File: config.mk
export PLATFORM = ihp-sg13g2
export DESIGN_NAME = alu_unit
export DESIGN_NICKNAME = d
export VERILOG_FILES = /design/src/rtl/alu_unit.sv
export SDC_FILE = /design/constraint.sdc
export NUM_CORES = 1
export LEC_CHECK = 0
export BUFFER_PORTS_ARGS = -buffer_cell sg13g2_buf_2
export CORE_MARGIN = 30
export CORE_UTILIZATION = 35
export DETAILED_ROUTE_END_ITERATION = 6
export PLACE_DENSITY = 0.61
export SETUP_SLACK_MARGIN = 0.5
export SYNTH_ARGS = -nofsm -noshare
export SYNTH_HDL_FRONTEND = slang
export SYNTH_SLANG_ARGS = --single-unit
export TNS_END_PERCENT = 50
File: constraint.sdc
create_clock -name clk -period 1.9 [get_ports clk]
set_input_delay 0.095 -clock clk [delete_from_list [all_inputs] [get_ports clk]]
set_output_delay 0.095 -clock clk [all_outputs]
set_load 0.05 [all_outputs]
File: src/rtl/alu_unit.sv
// Registered N-bit unsigned calculator ALU.
// Every operation is computed in parallel; result picks one per cycle.
module alu_unit #(
  parameter int N = 4
) (
  input  logic           clk,
  input  logic           rst,
  input  logic [N-1:0]   a,
  input  logic [N-1:0]   b,
  input  logic [2:0]     op,
  input  logic           op_sum,
  input  logic           op_subt,
  output logic [N-1:0]   result,
  output logic [N-1:0]   sumResult,
  output logic [N-1:0]   subResult,
  output logic [N-1:0]   diviResult,
  output logic [N-1:0]   moduResult,
  output logic [N-1:0]   andResult,
  output logic [N-1:0]   orResult,
  output logic [2*N-1:0] multiResult,
  output logic           carryingSum,
  output logic           carryingSub
);

  logic [N:0]     sum_full;
  logic [N:0]     sub_full;
  logic [2*N-1:0] prod;
  logic [N-1:0]   quo;
  logic [N:0]     rem;
  logic [2:0]     code;
  logic [N-1:0]   sel;

  assign sum_full = {1'b0, a} + {1'b0, b};
  assign sub_full = {1'b0, a} - {1'b0, b};
  assign prod     = {{N{1'b0}}, a} * {{N{1'b0}}, b};
  assign code     = ~op;

  // Restoring divider; b=0 naturally yields all-ones quotient, remainder a.
  always_comb begin
    rem = '0;
    quo = '0;
    for (int i = N - 1; i >= 0; i--) begin
      rem = {rem[N-1:0], a[i]};
      if (rem >= {1'b0, b}) begin
        rem    = rem - {1'b0, b};
        quo[i] = 1'b1;
      end
    end
  end

  always_comb begin
    sel = sum_full[N-1:0];
    if (op_sum) begin
      sel = sum_full[N-1:0];
    end else if (op_subt) begin
      sel = sub_full[N-1:0];
    end else begin
      unique case (code)
        3'd0:    sel = sum_full[N-1:0];
        3'd1:    sel = sub_full[N-1:0];
        3'd2:    sel = prod[N-1:0];
        3'd3:    sel = quo;
        3'd4:    sel = rem[N-1:0];
        3'd5:    sel = a & b;
        3'd6:    sel = a | b;
        default: sel = a ^ b;
      endcase
    end
  end

  always_ff @(posedge clk) begin
    if (rst) begin
      result      <= '0;
      sumResult   <= '0;
      subResult   <= '0;
      diviResult  <= '0;
      moduResult  <= '0;
      andResult   <= '0;
      orResult    <= '0;
      multiResult <= '0;
      carryingSum <= 1'b0;
      carryingSub <= 1'b0;
    end else begin
      result      <= sel;
      sumResult   <= sum_full[N-1:0];
      subResult   <= sub_full[N-1:0];
      diviResult  <= quo;
      moduResult  <= rem[N-1:0];
      andResult   <= a & b;
      orResult    <= a | b;
      multiResult <= prod;
      carryingSum <= sum_full[N];
      carryingSub <= sub_full[N];
    end
  end

endmodule

==> results of run 1 <==
[sequential cells by signal (all words and copies together), names as in the netlist, 3 cells and up]
register and cells:
sumResult 4, multiResult 7, andResult 4, diviResult 4, subResult 3, orResult 4, moduResult 4, result 4
[repair_timing]
action,4_1_cts,5_1_grt
hold buffers,0,0
setup buffers,7,5
endpoints found under the setup margin,9,11
cloned,0,0
pin swaps,10,12
resized for setup,14,18
[cell usage after synthesis, drive strengths merged, types with 10 or more instances]
cell,number,area (um^2)
nor2,46,334
nand2,45,337
o21ai,45,408
dfrbpq,36,1760
a21oi,34,314
buf,30,343
xnor2,19,276
nor2b,18,171
nand2b,14,138
nand3,13,118
and2,10,90.7
inv,10,59.9
[how the worst min path moves through the flow]
stage | from | end | slack (ps) | cells past startpoint
floorplan | op_sum | result[3] | 190 | 2
global placement | rst | diviResult[1] | 280 | 2
detailed placement | rst | moduResult[1] | 280 | 2
CTS | rst | sumResult[0] | 40 | 2
global route | rst | moduResult[1] | 40 | 2
finish | rst | sumResult[0] | 50 | 2
[layer usage]
metal,vias to the layer above,part of all wire (%),GRT usage (%)
Metal1,1546,-,-
Metal5,-,0.14,0
Metal4,2,3.4,0.0266
Metal3,68,46,7.97
Metal2,1343,50,11.8
[worst max-delay path: cells and delay by family]
family          cells  cell delay, ps
simple gates        2             160
compound gates      5             770
buf+inv             2             150
mux                 2             340
[power by group]
group          total [mW]  internal (mW)  switching [mW]
clock network       0.350          0.180           0.170
registers            1.10           1.09         0.00858
logic               0.524          0.189           0.335
total                1.98           1.46           0.514
[stage by stage]
step	util (%)	area, um^2	hold WS, ps	power [mW]	cells
floorplan	-	5430	191	1.48	418
global placement	40.3	5900	276	1.61	488
detailed placement	40.3	5900	284	1.61	488
CTS	42.1	6160	40.3	1.98	508
global route	43.0	6300	38.4	2.08	513
finish	43.0	6300	53.7	1.98	513
[logic make-up (layout without fill, tap and decap cells)]
| group | Yosys count | in the layout | share of synthesized area [%] |
|---|---|---|---|
| buffers and inverters | 40 | 135 | 7.81 |
| and+or+nand+nor | 171 | 171 | 28.0 |
| DFF | 36 | 36 | 34.2 |
| muxes | 7 | 7 | 2.85 |
| xor gates and xnor gates | 25 | 25 | 7.04 |
| other | 1 | 36 | 0.141 |
| AOI/OAI and AO/OA | 103 | 103 | 19.9 |
[final cells by class]
cell class              count  area share (%)
clock buffers               9            2.07
clock inverters             4           0.346
flip-flops and latches     36            28.0
inverters                  10            1.01
repair buffers            112            16.3
tie cells                  36            4.15
multi-input cells         306            48.1
==> reports/summary.log, run 1 <==
INFO  outcome        outcome=completed
INFO  floorplanning  io_pins=53
INFO  synth          syn-cell-area=5160um^2
INFO  sta            achievable-frequency=0.710GHz
INFO  floorplanning  floorplan.core_area=14600um^2
INFO  drt            wl_per_cell=23.4um
INFO  power          ir_worst_vdd=0.00574V
INFO  power          power-per-cell-area=314nW/um^2
INFO  sta            post-route-worst-setup-slack=491ps
INFO  global_route   initial_antenna_violation_count=0
INFO  place          detailedPlace.worstSlack=144ps
INFO  floorplanning  tap-cell-count=0
INFO  floorplanning  std_cell_rows=32
INFO  finish         insertedDiodeCount=0
INFO  drt            drt-pass1-iter-count=4
INFO  global_route   grt_max_degree=9
INFO  clock_network  cts_root_buffer=buf_4
INFO  drt            detail-route-antenna-nets=0
INFO  worst_setup_path crit_fanout=6
INFO  worst_setup_path cpMaxStageDelayCell=a221oi_1
INFO  finish         n_fill_cell=957
INFO  drt            dr_wl_metal4=412um
INFO  synth          synth.yosys.seq_area_share=34.2%
INFO  floorplanning  die_footprint=32900um^2
INFO  global_route   gr-usage-all-layers=4.85%
INFO  sta            drv_fanout=0
INFO  drt            route.final.wire_length=12000um
INFO  synth          yosys.cell_types.count=36
INFO  place          routabilityCongestion=0.520
INFO  worst_setup_path critical-path-max-stage-delay=230ps
INFO  run            maxCapViolCount=0
INFO  worst_setup_path critPathLaunchType=input pin
INFO  finish         most-common-layout-cells=61 x buf_2, 46 x nor2_1, 45 x o21ai_1, 45 x buf_1, 42 x nand2_1
INFO  finish         multi_input_comb_area=3030um^2
INFO  finish         storage_element_area=1760um^2
INFO  floorplanning  dieHeight=181um
INFO  sta            setup_repair_after_global_routing_missed_its_margin=yes
INFO  synth          synth_flop_cell=dfrbpq_1
INFO  sta            slew_viol_final=0
INFO  sta            timing.final.crit_share=74.2%
INFO  worst_setup_path worstPathRequired=2010ps
INFO  finish         post_route_cells_drive_above_1_share=19.1%
INFO  sta            final_hold_violations=0
INFO  place          placement.io_buffers=52
INFO  worst_setup_path worstSetupStartpoint=b[1]
INFO  power          power.static_leakage=545nW
INFO  sta            setup_viol=0
INFO  synth          netlist_instances=383
INFO  clock_network  cts_tree=built
INFO  drt            num_vias=2959
INFO  drt            post_drt_via_cell_ratio=5.77
INFO  drt            wl_metal3=5550um
INFO  global_route   overflow=0
INFO  synth          yosys_warnings=1
INFO  place          dp_hpwl=9770um
INFO  drt            wl_metal2=6010um
INFO  global_route   first_pass_grt_wire_length=18600um
INFO  sta            finalWorstPathRequiredPeriod=1410ps
INFO  min_path       hold_path_class=in2reg
INFO  drt            drt_iter0_markers=166
INFO  clock_network  tritoncts_num_sinks=36
INFO  worst_setup_path setup.worst_path.class=in2reg
INFO  clock_network  path_clk_slew=40ps
INFO  sta            worst_slew_margin=88.3%
INFO  clock_network  clockBufferDepth=2
INFO  clock_network  cts_made_buffers=9
INFO  finish         area.growth.synth_to_final=22.1%
INFO  clock_network  htreeDepth=3
INFO  sta            finalSetupTns=0ps
INFO  drt            route.detailed.drc=0
INFO  sta            tightestPinTransition=295ps
INFO  worst_setup_path cp_data_arrival_time=1520ps
INFO  synth          yosys_register_bits=36
INFO  floorplanning  initial_core_utilization=35.3%
INFO  global_route   grt_pass1_vias=2958
INFO  worst_setup_path worstSetupEndpointType=register
INFO  finish         final_nets=526
INFO  worst_setup_path cp_cell_sequence=buf_16 -> nor2b_2 -> mux2_1 -> a221oi_1 -> mux2_1 -> a221oi_1 -> a21o_2 -> buf_1 -> nand2_2 -> o21ai_1 -> a21o_1
INFO  synth          post_synth.cell_area_avg=13.5um^2
INFO  floorplanning  die_width=181um
INFO  finish         mostFrequentLayoutCell=buf_2
INFO  worst_setup_path critical_path_destination=result[0]
Note: power is estimated with default switching activity, not from simulation.
==> inputs of run 2 (changes only) <==
--- a/config.mk
+++ b/config.mk
@@ -9,7 +9,7 @@
 export CORE_MARGIN = 30
 export CORE_UTILIZATION = 35
 export DETAILED_ROUTE_END_ITERATION = 6
-export PLACE_DENSITY = 0.61
+export PLACE_DENSITY = 0.63
 export SETUP_SLACK_MARGIN = 0.5
 export SYNTH_ARGS = -nofsm -noshare
 export SYNTH_HDL_FRONTEND = slang
==> constraint.sdc (replaced) <==
create_clock -name clk -period 1.2 [get_ports clk]
set_input_delay 0.06 -clock clk [delete_from_list [all_inputs] [get_ports clk]]
set_output_delay 0.06 -clock clk [all_outputs]
set_load 0.05 [all_outputs]
==> run 2 against run 1 <==
Net effect: the flow now finishes with violations (setup timing); worst setup slack worse by 660 ps; global-route usage up 0.22 points; critical endpoint is now result[2]; core utilization up 6.1 points; cell count up 17%.
==> reports/summary.log, run 2 (synthesis gave the netlist of run 1 again) <==
INFO  clock_network  tritoncts_num_sinks=36
INFO  finish         top_register=multiResult
INFO  outcome        failed_checks=setup timing
INFO  floorplanning  floorplan.core_area=14600um^2
INFO  sta            drv_fanout=0
INFO  finish         max_reg_flops=7
INFO  place          routabilityCongestion=0.512
INFO  global_route   grt_pass1_vias=3137
INFO  drt            topRoutingLayerUsed=Metal4
INFO  clock_network  htreeDepth=3
INFO  sta            setup_repair_after_global_routing_missed_its_margin=yes
INFO  global_route   initial_antenna_violation_count=0
INFO  worst_setup_path cell_with_the_most_instances_on_the_worst_path=mux2_1
INFO  finish         final_nets=615
INFO  global_route   first_pass_grt_wire_length=19600um
INFO  floorplanning  tap-cell-count=0
INFO  sta            finalWorstPathRequiredPeriod=1370ps
INFO  global_route   grt_max_degree=9
INFO  drt            num_vias=3203
INFO  floorplanning  std_cell_rows=32
INFO  sta            worst_slew_margin=89.0%
INFO  drt            detail-route-antenna-nets=0
INFO  min_path       min-delay-start=op_sum
INFO  worst_setup_path worstPathRequired=1300ps
INFO  drt            dr_wl_metal4=379um
INFO  finish         final_util=49.1%
INFO  drt            post_drt_via_cell_ratio=5.32
INFO  worst_setup_path setup.worst_path.class=in2reg
INFO  drt            wl_per_cell=21.3um
INFO  floorplanning  dieHeight=181um
INFO  sta            tightestPinTransition=275ps
INFO  place          dp_cells=578
INFO  floorplanning  initial_core_utilization=35.3%
INFO  worst_setup_path worstSetupStartpoint=b[1]
INFO  finish         mostFrequentLayoutCell=buf_1
INFO  clock_network  cts_tree=built
INFO  floorplanning  die_footprint=32900um^2
INFO  power          power-per-cell-area=455nW/um^2
INFO  finish         insertedDiodeCount=0
INFO  sta            slew_viol_final=0
INFO  clock_network  cts_root_buffer=buf_4
INFO  global_route   gr-usage-all-layers=5.07%
INFO  power          ir_worst_vdd=0.00830V
INFO  drt            drt_iter0_markers=128
INFO  sta            setup_viol=12
INFO  clock_network  cts_made_buffers=9
INFO  sta            post-route-worst-setup-slack=-166ps
INFO  min_path       hold_path_class=in2reg
INFO  worst_setup_path critPathTopFamily=multiplexers
INFO  worst_setup_path cp_data_arrival_time=1460ps
INFO  finish         most-common-layout-cells=105 x buf_1, 81 x buf_2, 45 x o21ai_1
INFO  sta            final_hold_violations=0
INFO  worst_setup_path critical-path-max-stage-delay=220ps
INFO  place          dp_hpwl=10400um
INFO  drt            drt-pass1-iter-count=4
INFO  finish         area.growth.synth_to_final=39.3%
INFO  drt            route.final.wire_length=12800um
INFO  worst_setup_path worstSetupEndpointType=register
INFO  power          design_power_total=3.27mW
INFO  worst_setup_path crit_fanout=4
INFO  finish         post_route_cells_drive_above_1_share=22.4%
INFO  run            maxCapViolCount=0
INFO  worst_setup_path timing.critical_path.buf_inv=2
INFO  drt            wl_metal2=6740um
INFO  drt            route.detailed.drc=0
INFO  finish         instances_no_fill=602
INFO  place          placement.io_buffers=52
INFO  drt            wl_metal3=5680um
INFO  global_route   overflow=0
INFO  worst_setup_path cp_cell_sequence=buf_16 -> nor2b_2 -> mux2_1 -> a221oi_1 -> mux2_1 -> a221oi_1 -> buf_2 -> xnor2_1 -> mux2_1 -> nor2b_2 -> o21ai_1
INFO  clock_network  clockBufferDepth=2
INFO  worst_setup_path cpMaxStageDelayCell=mux2_1
INFO  floorplanning  die_width=181um
INFO  sta            timing.final.crit_share=114%
INFO  clock_network  path_clk_slew=40ps
INFO  floorplanning  io_pins=53
INFO  sta            achievable-frequency=0.732GHz
INFO  outcome        outcome=complete, but fails checks
INFO  power          power.static_leakage=500nW
INFO  worst_setup_path critPathLaunchType=input pin
==> run 2: cell count changes in the layout (fill, tap and decap cells not counted), sizes merged <==
cell,previous run,this run
buf,121,209
dlygate4sd3,0,1
==> run 2: layer usage <==
metal / up-vias / track usage (%)
Metal1: 1728 / -
Metal3: 68 / 8.19
Metal4: 0 / 0.0533
Metal2: 1407 / 12.5
Metal5: - / 0
==> run 2: worst paths after layout <==
check             slack, ps        end  cells after the start
hold / removal           40  result[3]                      3
setup / recovery       -170  result[2]                     11
==> run 2: layout make-up <==
type | count | area, um^2
clock buffer | 9 | 131
clock inverter | 4 | 21.8
fill | 912 | 7440
inverter | 10 | 63.5
multi-input combinational | 306 | 3070
sequential | 36 | 1760
tie | 36 | 261
timing repair buffer | 201 | 1880
==> run 2: power by group <==
group / internal, mW / switching (mW) / total, mW
logic: 0.395 / 0.570 / 0.965
registers: 1.73 / 0.0129 / 1.75
clock network: 0.284 / 0.277 / 0.562
total: 2.41 / 0.859 / 3.27
==> run 2: what timing repair did <==
action | 4_1_cts | 5_1_grt
setup buffers | 1 | 9
pin swaps | 9 | 27
gates resized for setup | 20 | 41
setup endpoints to repair | 28 | 27
hold endpoints to repair | 1 | 0
hold buffers | 1 | 0
==> run 2: stage by stage <==
step	area (um^2)	setup WS [ps]	hold WS [ps]	setup TNS [ps]
finish	7190	-166	44.0	-1040
global placement	6610	-361	236	-4700
CTS	6910	-136	31.1	-953
detailed placement	6610	-430	230	-5500
floorplan	5450	-231	156	-1310
global route	7190	-192	17.6	-1670
